File: src/rtl/csm_dual_port_mem.sv
// rtl/csm_dual_port_mem.sv - two-port shared register-file memory with per-address hold table
module csm_dual_port_mem #(
   parameter int DATA_W = 8,
   parameter int ADDR_W = 2
) (
   input  logic                       clk,
   input  logic                       reset_n,
   input  logic                       a_req,
   input  logic [2:0]                 a_op,
   input  logic [ADDR_W-1:0]          a_addr,
   input  logic [DATA_W-1:0]          a_wdata,
   output logic                       a_ack,
   output logic                       a_err,
   output logic [DATA_W-1:0]          a_rdata,
   input  logic                       b_req,
   input  logic [2:0]                 b_op,
   input  logic [ADDR_W-1:0]          b_addr,
   input  logic [DATA_W-1:0]          b_wdata,
   output logic                       b_ack,
   output logic                       b_err,
   output logic [DATA_W-1:0]          b_rdata,
   output logic [2*(2**ADDR_W)-1:0]   owner
);

   localparam int DEPTH = 2**ADDR_W;

   localparam logic [2:0] OP_NOP  = 3'b000;
   localparam logic [2:0] OP_RD   = 3'b001;
   localparam logic [2:0] OP_WR   = 3'b010;
   localparam logic [2:0] OP_HOLD = 3'b011;
   localparam logic [2:0] OP_REL  = 3'b100;

   localparam logic [1:0] OWN_FREE = 2'b00;
   localparam logic [1:0] OWN_A    = 2'b01;
   localparam logic [1:0] OWN_B    = 2'b10;

   logic [DATA_W-1:0] mem_q [DEPTH];
   logic [DATA_W-1:0] mem_d [DEPTH];
   logic [1:0]        own_q [DEPTH];
   logic [1:0]        own_d [DEPTH];

   logic              a_ack_q, a_ack_d, a_err_q, a_err_d;
   logic              b_ack_q, b_ack_d, b_err_q, b_err_d;
   logic [DATA_W-1:0] a_rdata_q, a_rdata_d, b_rdata_q, b_rdata_d;

   logic [1:0] a_own, b_own;
   logic       a_valid, b_valid, a_perm, b_perm, same_addr;

   always_comb begin
      mem_d     = mem_q;
      own_d     = own_q;
      a_ack_d   = 1'b0;
      a_err_d   = 1'b0;
      a_rdata_d = a_rdata_q;
      b_ack_d   = 1'b0;
      b_err_d   = 1'b0;
      b_rdata_d = b_rdata_q;

      a_valid   = a_req && (a_op != OP_NOP);
      b_valid   = b_req && (b_op != OP_NOP);
      a_own     = own_q[a_addr];
      b_own     = own_q[b_addr];
      a_perm    = (a_own == OWN_FREE) || (a_own == OWN_A);
      b_perm    = (b_own == OWN_FREE) || (b_own == OWN_B);
      same_addr = (a_addr == b_addr);

      // B is evaluated first; on a shared address A has priority, so B
      // backs off explicitly where both would otherwise succeed.
      if (b_valid) begin
         b_ack_d = 1'b1;
         case (b_op)
            OP_RD: begin
               if (b_perm) b_rdata_d = mem_q[b_addr];
               else        b_err_d   = 1'b1;
            end
            OP_WR: begin
               if (b_perm && !(a_valid && same_addr && (a_op == OP_WR) && a_perm))
                  mem_d[b_addr] = b_wdata;
               else
                  b_err_d = 1'b1;
            end
            OP_HOLD: begin
               if ((b_own == OWN_FREE) && !(a_valid && same_addr && (a_op == OP_HOLD)))
                  own_d[b_addr] = OWN_B;
               else if (b_own != OWN_B)
                  b_err_d = 1'b1;
            end
            OP_REL: begin
               if (b_own == OWN_B) own_d[b_addr] = OWN_FREE;
               else                b_err_d       = 1'b1;
            end
            default: b_err_d = 1'b1;
         endcase
      end

      if (a_valid) begin
         a_ack_d = 1'b1;
         case (a_op)
            OP_RD: begin
               if (a_perm) a_rdata_d = mem_q[a_addr];
               else        a_err_d   = 1'b1;
            end
            OP_WR: begin
               if (a_perm) mem_d[a_addr] = a_wdata;
               else        a_err_d       = 1'b1;
            end
            OP_HOLD: begin
               if (a_own == OWN_FREE)  own_d[a_addr] = OWN_A;
               else if (a_own != OWN_A) a_err_d      = 1'b1;
            end
            OP_REL: begin
               if (a_own == OWN_A) own_d[a_addr] = OWN_FREE;
               else                a_err_d       = 1'b1;
            end
            default: a_err_d = 1'b1;
         endcase
      end
   end

   always_ff @(posedge clk or negedge reset_n) begin
      if (!reset_n) begin
         for (int i = 0; i < DEPTH; i++) begin
            mem_q[i] <= '0;
            own_q[i] <= OWN_FREE;
         end
         a_ack_q   <= 1'b0;
         a_err_q   <= 1'b0;
         a_rdata_q <= '0;
         b_ack_q   <= 1'b0;
         b_err_q   <= 1'b0;
         b_rdata_q <= '0;
      end else begin
         for (int i = 0; i < DEPTH; i++) begin
            mem_q[i] <= mem_d[i];
            own_q[i] <= own_d[i];
         end
         a_ack_q   <= a_ack_d;
         a_err_q   <= a_err_d;
         a_rdata_q <= a_rdata_d;
         b_ack_q   <= b_ack_d;
         b_err_q   <= b_err_d;
         b_rdata_q <= b_rdata_d;
      end
   end

   assign a_ack   = a_ack_q;
   assign a_err   = a_err_q;
   assign a_rdata = a_rdata_q;
   assign b_ack   = b_ack_q;
   assign b_err   = b_err_q;
   assign b_rdata = b_rdata_q;

   for (genvar g = 0; g < DEPTH; g++) begin : g_owner
      assign owner[2*g+1:2*g] = own_q[g];
   end

endmodule

File: config.mk
export PLATFORM = ihp-sg13g2
export DESIGN_NAME = csm_dual_port_mem
export DESIGN_NICKNAME = d
export VERILOG_FILES = /design/src/rtl/csm_dual_port_mem.sv
export SDC_FILE = /design/constraint.sdc
export NUM_CORES = 1
export LEC_CHECK = 0
export BUFFER_PORTS_ARGS = -buffer_cell sg13g2_buf_4
export CAP_MARGIN = 40
export CORE_MARGIN = 25
export CORE_UTILIZATION = 57
export CTS_CLUSTER_DIAMETER = 120
export CTS_CLUSTER_SIZE = 6
export DETAILED_ROUTE_END_ITERATION = 10
export HOLD_SLACK_MARGIN = 0.05
export PLACE_DENSITY = 0.81
export SLEW_MARGIN = 40
export SYNTH_ARGS = -nofsm -noshare
export SYNTH_HDL_FRONTEND = slang
export SYNTH_SLANG_ARGS = --single-unit
export TNS_END_PERCENT = 5
File: constraint.sdc
create_clock -name clk -period 1.4 [get_ports clk]
set_input_delay 0.07 -clock clk [delete_from_list [all_inputs] [get_ports clk]]
set_output_delay 0.07 -clock clk [all_outputs]
set_load 0.01 [all_outputs]
# Word level (Yosys, flattened, before mapping)
# Index checks and enable logic that the tools add are counted.
# word_totals
out_inout_bits	28
word_cells	115
reg_bits	60
input_bits	30
# classes
n_bitwise	12
mux	51
reduce_logical	21
eq_ne	13
magnitude_cmp	4
# op_table
op	n
$mux 32	6
$mux 8	12
$bwmux 32	2
$bmux 8 s2	2
$demux 8 s2	2
$pmux 8 s2	2
$and 8x8->8	2
$not 8->8	2
$mux 1	13
$eq 3x2->1 const B	4
$mux 2	6
$logic_and 1x1->1	10
$and 4x4->4	2
$bmux 2 s2	2
$demux 2 s2	2
$not 4->4	2
$or 4x4->4	2
$eq 3x1->1 const B	2
$eq 3x3->1 const B	2
$ge 3x3->1 const B	2
$lt 3x1->1 const B	2
$not 2->3	2
$reduce_and 3->1	2
$reduce_bool 3->1	2
other kinds (11)	14

# Logic depth before layout (Yosys ltp)
# Gate-level depths: netlist (run 1).
# depth
word_depth	16
ltp_mapped	8

# Worst setup path before layout (run 1)
# No wires, ideal clock.
# synth_timing
path_kind	register -> register
from	register own_q (netlist bit owner[6])
to	register mem_q[0] (netlist name)
stages_incl_launch_ff	8
period_less_slack_ns	1.168
n_path_buf	2
slack_ns	0.232
arrival_ns	1.047
setup_time_ns	0.122
path_cell_list	dfrbpq_1 mux4_1 buf_4 nor4_1 o21ai_1 buf_4 mux2_1 mux2_1
# synth_via
elab_chain_len	15
elab_cells_between_ends	22
# synth_lines
element	line_no	source
from (decl)	39	logic [1:0] own_q [DEPTH];
from (signal, indexed assignment)	135	own_q[i] <= own_d[i];
$bmux 2 s2	61	a_own = own_q[a_addr];
$mux 2 (not written as such) (2 in a row)	61	
$eq 2x1->1 or $logic_not 2->1 (tied branches)	63	a_perm = (a_own == OWN_FREE) || (a_own == OWN_A);
$logic_or 1x1->1	63	
$logic_and 1x1->1	77	if (b_perm && !(a_valid && same_addr && (a_op == OP_WR) && a_perm))
$logic_not 1->1	77	
$logic_and 1x1->1	77	
$mux 32	77	
$mux 32	71	case (b_op)
$mux 32	69	if (b_valid) begin
$bwmux 32	104	if (a_perm) mem_d[a_addr] = a_wdata;
$mux 32	104	
$mux 32	98	case (a_op)
$mux 32 (*)	96	if (a_valid) begin
to (signal, indexed assignment)	134	mem_q[i] <= mem_d[i];
to (decl)	37	logic [DATA_W-1:0] mem_q [DEPTH];
# Every way passes the cells marked *; elsewhere a longest branch is shown, timed or not. The select of a mux whose other input is x is not followed.
# A chain may end at the register's enable or synchronous reset.

# Worst setup path in the final report (run 1)
# layout_timing
from	register own_q (netlist bit owner[6])
to	register mem_q[9] (netlist name)
# The elaborated chain is that of the path after synthesis.

==> results of run 1 <==
## kinds of logic (layout without fill, tap and decap cells)
| logic type | after synthesis | in the layout |
|---|---|---|
| flip-flops | 60 | 60 |
| multiplexers | 101 | 101 |
| XOR/XNOR | 2 | 2 |
| AND/OR/NAND/NOR | 53 | 53 |
| buffers and inverters | 22 | 149 |
| AO/OA/AOI/OAI | 31 | 31 |
## sequential cells by signal (all words and copies together), names as in the netlist
name and flops:
mem_q 32, a_rdata 8, b_rdata 8, owner 8, a_ack 1, a_err 1, b_ack 1, b_err 1
## critical path, cell delays in order (launching register included)
cell and delay, ns:
dfrbpq_1 0.22, mux4_1 0.26, buf_1 0.10, nor4_2 0.14, o21ai_1 0.08, buf_4 0.13, mux2_1 0.15, mux2_1 0.12
## timing repair
item,4_1_cts,5_1_grt
hold buffers,25,0
setup buffers,0,2
setup endpoints to repair,0,7
hold endpoints to repair,38,0
## worst min-delay path by stage
stage | start | end | slack [ns] | depth (start not counted)
detailed placement | b_req | b_ack | 0.24 | 3
CTS | b_op[2] | b_err | 0.06 | 4
global route | b_op[2] | b_err | 0.08 | 4
global placement | b_req | b_ack | 0.24 | 3
finish | b_op[2] | b_err | 0.07 | 4
floorplan | b_req | b_ack | 0.15 | 2
## placed cells by master, fill, tap and decap left out
cell type / n
a21oi_1: 5
or2_1: 4
buf_8: 16
inv_1: 13
nor3_2: 2
buf_2: 7
dlygate4sd3_1: 25
and4_1: 1
a21o_1: 1
o21ai_1: 24
nor4_2: 2
nor2b_1: 5
nand4_1: 1
nand2b_1: 8
nor3_1: 4
nand3_1: 4
nand3b_1: 3
nor4_1: 3
mux4_1: 20
or3_1: 1
or4_1: 1
a22oi_1: 1
dfrbpq_1: 60
mux2_1: 81
nand2_1: 6
xor2_1: 2
nor2_1: 8
buf_4: 61
buf_1: 27
## layer usage
layer,track usage [%],vias to the layer above
Metal1,-,1339
Metal2,19.74,1158
Metal3,11.29,40
Metal4,0,3
Metal5,0,-
## per-stage QoR
step	total power [uW]	area (sq um)	util, %	hold slack (ns)	worst slack [ns]
4_1_cts	6120	8002	75.27	0.05542	0.06362
6_report	6086	8016	75.41	0.07033	0.08399
3_5_place_dp	4728	7180	67.54	0.2380	0.06089
3_3_place_gp	4675	7180	67.54	0.2374	0.1351
5_1_grt	6359	8016	75.41	0.08211	0.02229
2_1_floorplan	4100	6254	-	0.1546	0.2317
## final cells by class
class                   instances  area (sq um)  area share, %
clock buffers                  17         391.9          4.889
clock inverters                 4         21.77         0.2716
inverters                       9         48.99         0.6111
multi-input cells             187          3075          38.37
flip-flops and latches         60          2939          36.67
repair buffers                119          1539          19.19
## power by group
| group | internal [uW] | switching [uW] |
|---|---|---|
| Combinational | 911 | 476 |
| Clock | 868 | 475 |
| Sequential | 3080 | 274 |
==> results.cfg, run 1 <==
[route]
vias_per_cell = 6.414
firstDrtPassIters = 4
wirelength_metal2_mm = 7.127
vias = 2540
wire_per_inst_microns = 31.99
drt-initial-drc-count = 183
wl_mm = 12.67
dr_wl_metal3_mm = 5.348
metal4_length_microns = 181
ant_nets = 0
drc_errors = 0
top_layer = Metal5

[synthesis]
synth_nets = 299
ys_ff_latch = 60
synth_comb_area_leader = multiplexers
synthDominantCellAreaShare_pct = 47.00
synth_xor_area_share_pct = 0.4642
synth_most_common_cell = mux2_1
synth_simple_gate_area_share_pct = 8.442
yosysTopAreaCell = dfrbpq_1
syn_area_sq_mm = 0.006254
synth_cells = 269
yosys_warnings = 1
yosysUniqueCellTypes = 28
synth_area_leaders = dfrbpq_1 47%, mux2_1 23%, mux4_1 12%
ys.flop_type = dfrbpq_1
synth_compound_area_share_pct = 4.583
synthMuxAreaShare_pct = 35.68
synth_seq_area_share_pct = 47.00
avgSynthCellArea_sq_um = 23.25
synth_common_cells = 81 x mux2_1, 60 x dfrbpq_1, 24 x o21ai_1

[run_status]
violations = fanout limit
status = finished with violations

[clock_network]
cts_max_level = 4
cts_resized = 0
cts.sinks = 60
cts_buffer_depth = 2
clk_pin_slew_ns = 0.03
cts_tree = built
cts_buffers = 17
clk_latency_ns = 0.33
clock-root-buffer = buf_4

[sta]
finalCritPeriodShare_pct = 94.00
rsz0062_at_grt = false
finalSetupViolations = 0
fin_setup_tns_ns = 0
drv_fanout = 1
max_freq_mhz = 759.9
final_hold_viol_count = 0
fin_skew_ns = 0.004254
period_minus_slack_ns = 1.316
slew_violations = 0
max_slew.worst_pin.slew_ns = 0.3866
slew-limit-headroom_pct = 84.58

[place]
hpwl_mm = 9.738
dp.cells = 348
gp_congestion = 0.4968
portBuffers = 57

[setup_path]
r2r_end = mem_q[9]
startpoint = owner[6]
endpoint = mem_q[9]
cp-start-kind = flip-flop
end_kind = flip-flop
critPathMaxFanout = 8
reg2reg_from = owner[6]
path_class = reg2reg
required_ns = 1.62
r2r_slack_ns = 0.08
rr_worst_depth = 7
worst-endpoint-arrival_ns = 1.53

[floorplan]
die_area_sq_mm = 0.02395
fp.dieH_microns = 154.8
dieWidth_microns = 154.8
taps = 0
std_cell_rows = 27
start_util_pct = 58.83
boundaryPins = 58
core_sq_mm = 0.01063

[global_route]
overflow = 0
track_usage_pct = 7.511
grt_first_pass_wirelength_mm = 19.56
grt_pass1_vias = 2695
grt_max_degree = 17
grt_antenna_before_repair = 0

[finish]
fin_cells = 396
final_nets = 424
fillers = 428
diodes = 0
drive_above_1_share_pct = 22.22
syn_to_final_growth_pct = 28.17

[pwr]
max-vdd-ir-drop_mv = 7.080
p_per_area_mw_per_mm2 = 759.3
p_leak_uw = 0.2341

[min_path]
min_path_type = in2reg

[job]
cap_violations = 0
No activity file was read; power rests on OpenSTA's default activity.
==> run 2, diff against run 1 <==
==> constraint.sdc (replaced) <==
create_clock -name clk -period 1.35 [get_ports clk]
set_input_delay 0.0675 -clock clk [delete_from_list [all_inputs] [get_ports clk]]
set_output_delay 0.0675 -clock clk [all_outputs]
set_load 0.01 [all_outputs]
==> run 2 against run 1 <==
The flow still finishes with violations (fanout limit). Routed wire length grew 11%. Die area is the same. Clock-buffer cell count is the same. Critical path depth grew 1. Total power grew 5.3%. Sequential power grew 3%. Hold slack lost 0.0023 ns. Critical path type is now in2reg. Highest routed layer is now Metal4.
==> results.cfg, run 2 (synthesis gave the netlist of run 1 again) <==
[floorplan]
start_util_pct = 58.83
core_sq_mm = 0.01063
dieWidth_microns = 154.8
fp.dieH_microns = 154.8
die_area_sq_mm = 0.02395
boundaryPins = 58
std_cell_rows = 27
taps = 0

[sta]
max_freq_mhz = 756.4
finalSetupViolations = 0
final_hold_viol_count = 0
period_minus_slack_ns = 1.322
slew-limit-headroom_pct = 88.60
slew_violations = 0
rsz0062_at_grt = true
finalCritPeriodShare_pct = 97.93
post-route-worst-setup-slack_ns = 0.02795
fin_setup_tns_ns = 0
fin_skew_ns = 0.006500
drv_fanout = 1
max_slew.worst_pin.slew_ns = 0.2858

[finish]
syn_to_final_growth_pct = 30.08
fillers = 420
post-route-util_pct = 76.53
fin_cells = 401
top_register = mem_q
final_cell_mix = 81 x mux2_1, 60 x dfrbpq_1, 59 x buf_4, 28 x buf_1, 26 x dlygate4sd3_1
largest_reg_flops = 32
diodes = 0
final_nets = 429
final_common_cell = mux2_1
finalInstanceArea_sq_mm = 0.008136
drive_above_1_share_pct = 23.19

[route]
firstDrtPassIters = 4
drt-initial-drc-count = 231
vias = 2734
ant_nets = 0
vias_per_cell = 6.818
wl_mm = 14.08
drc_errors = 0
wire_per_inst_microns = 35.11

[global_route]
grt_pass1_vias = 2894
grt_antenna_before_repair = 0
track_usage_pct = 8.369
grt_max_degree = 17
grt_first_pass_wirelength_mm = 21.55
overflow = 0

[place]
gp_congestion = 0.4949
place_area_sq_mm = 0.007261
dp.cells = 353
dp_slack_ns = 0.03423
hpwl_mm = 9.927
portBuffers = 57

[run_status]
violations = fanout limit
status = finished with violations

[min_path]
min_path_type = in2reg

[clock_network]
clk_pin_slew_ns = 0.03
clock-root-buffer = buf_4
cts_buffers = 17
cts_max_level = 4
clk_latency_ns = 0.34
cts_buffer_depth = 2
cts_tree = built
cts.sinks = 60

[job]
cap_violations = 0

[setup_path]
required_ns = 1.56
end_kind = flip-flop
cp-start-kind = primary input
worst-endpoint-arrival_ns = 1.53
critPathMaxFanout = 8
path_class = in2reg

[pwr]
p_leak_uw = 0.2281
p_per_area_mw_per_mm2 = 787.7
max-vdd-ir-drop_mv = 7.166
==> run 2: final timing paths <==
path,start,end,slack (ns),cells after the start
min,a_op[1],a_err,0.07,5
min in group asynchronous,reset_n,mem_q[24],0.31,2
max in group asynchronous,reset_n,mem_q[20],0.55,4
max,a_op[2],mem_q[5],0.03,8
max reg2reg,owner[6],mem_q[16],0.05,6
min reg2reg,b_rdata[4],b_rdata[4],0.32,1
==> run 2: layout make-up <==
class | instances | area (sq um) | share of cell area [%]
Inverter | 9 | 48.99 | 0.6021
Sequential cell | 60 | 2939 | 36.13
Timing Repair Buffer | 124 | 1637 | 20.12
Clock buffer | 17 | 391.9 | 4.817
Multi-Input combinational cell | 187 | 3097 | 38.07
Clock inverter | 4 | 21.77 | 0.2676
==> run 2: metrics by stage <==
| stage | hold WS, ns | total power (uW) |
|---|---|---|
| 4_1_cts | 0.05648 | 6406 |
| 2_1_floorplan | 0.1521 | 4252 |
| 3_5_place_dp | 0.2343 | 4936 |
| 3_3_place_gp | 0.2347 | 4881 |
| 6_report | 0.06801 | 6409 |
| 5_1_grt | 0.06254 | 6679 |
==> run 2: report_power, final <==
| group | total, uW | switching (uW) | internal, uW |
|---|---|---|---|
| Combinational | 1520 | 568 | 954 |
| Clock | 1420 | 514 | 901 |
| Sequential | 3470 | 275 | 3200 |
| Total | 6410 | 1360 | 5050 |
==> run 2: metal layers <==
layer   wire [microns]  vias to the layer above  global-route usage [%]
Metal1               -                     1337                       -
Metal2            7469                     1297                   22.06
Metal3            5887                      100                   12.27
Metal4             722                        0                  0.3242
Metal5               0                        -                       0
==> run 2: critical path, stage by stage <==
cell           delay (ns)
dlygate4sd3_1        0.38
buf_4                0.10
nand2b_1             0.09
or4_1                0.28
o21ai_1              0.16
buf_8                0.13
mux2_1               0.18
mux2_1               0.14
==> run 2: repair_timing <==
action | CTS | global route
resized for setup | 0 | 2
endpoints found under the hold margin | 43 | 0
setup buffers | 0 | 1
setup endpoints to repair | 0 | 6
hold buffers | 26 | 0
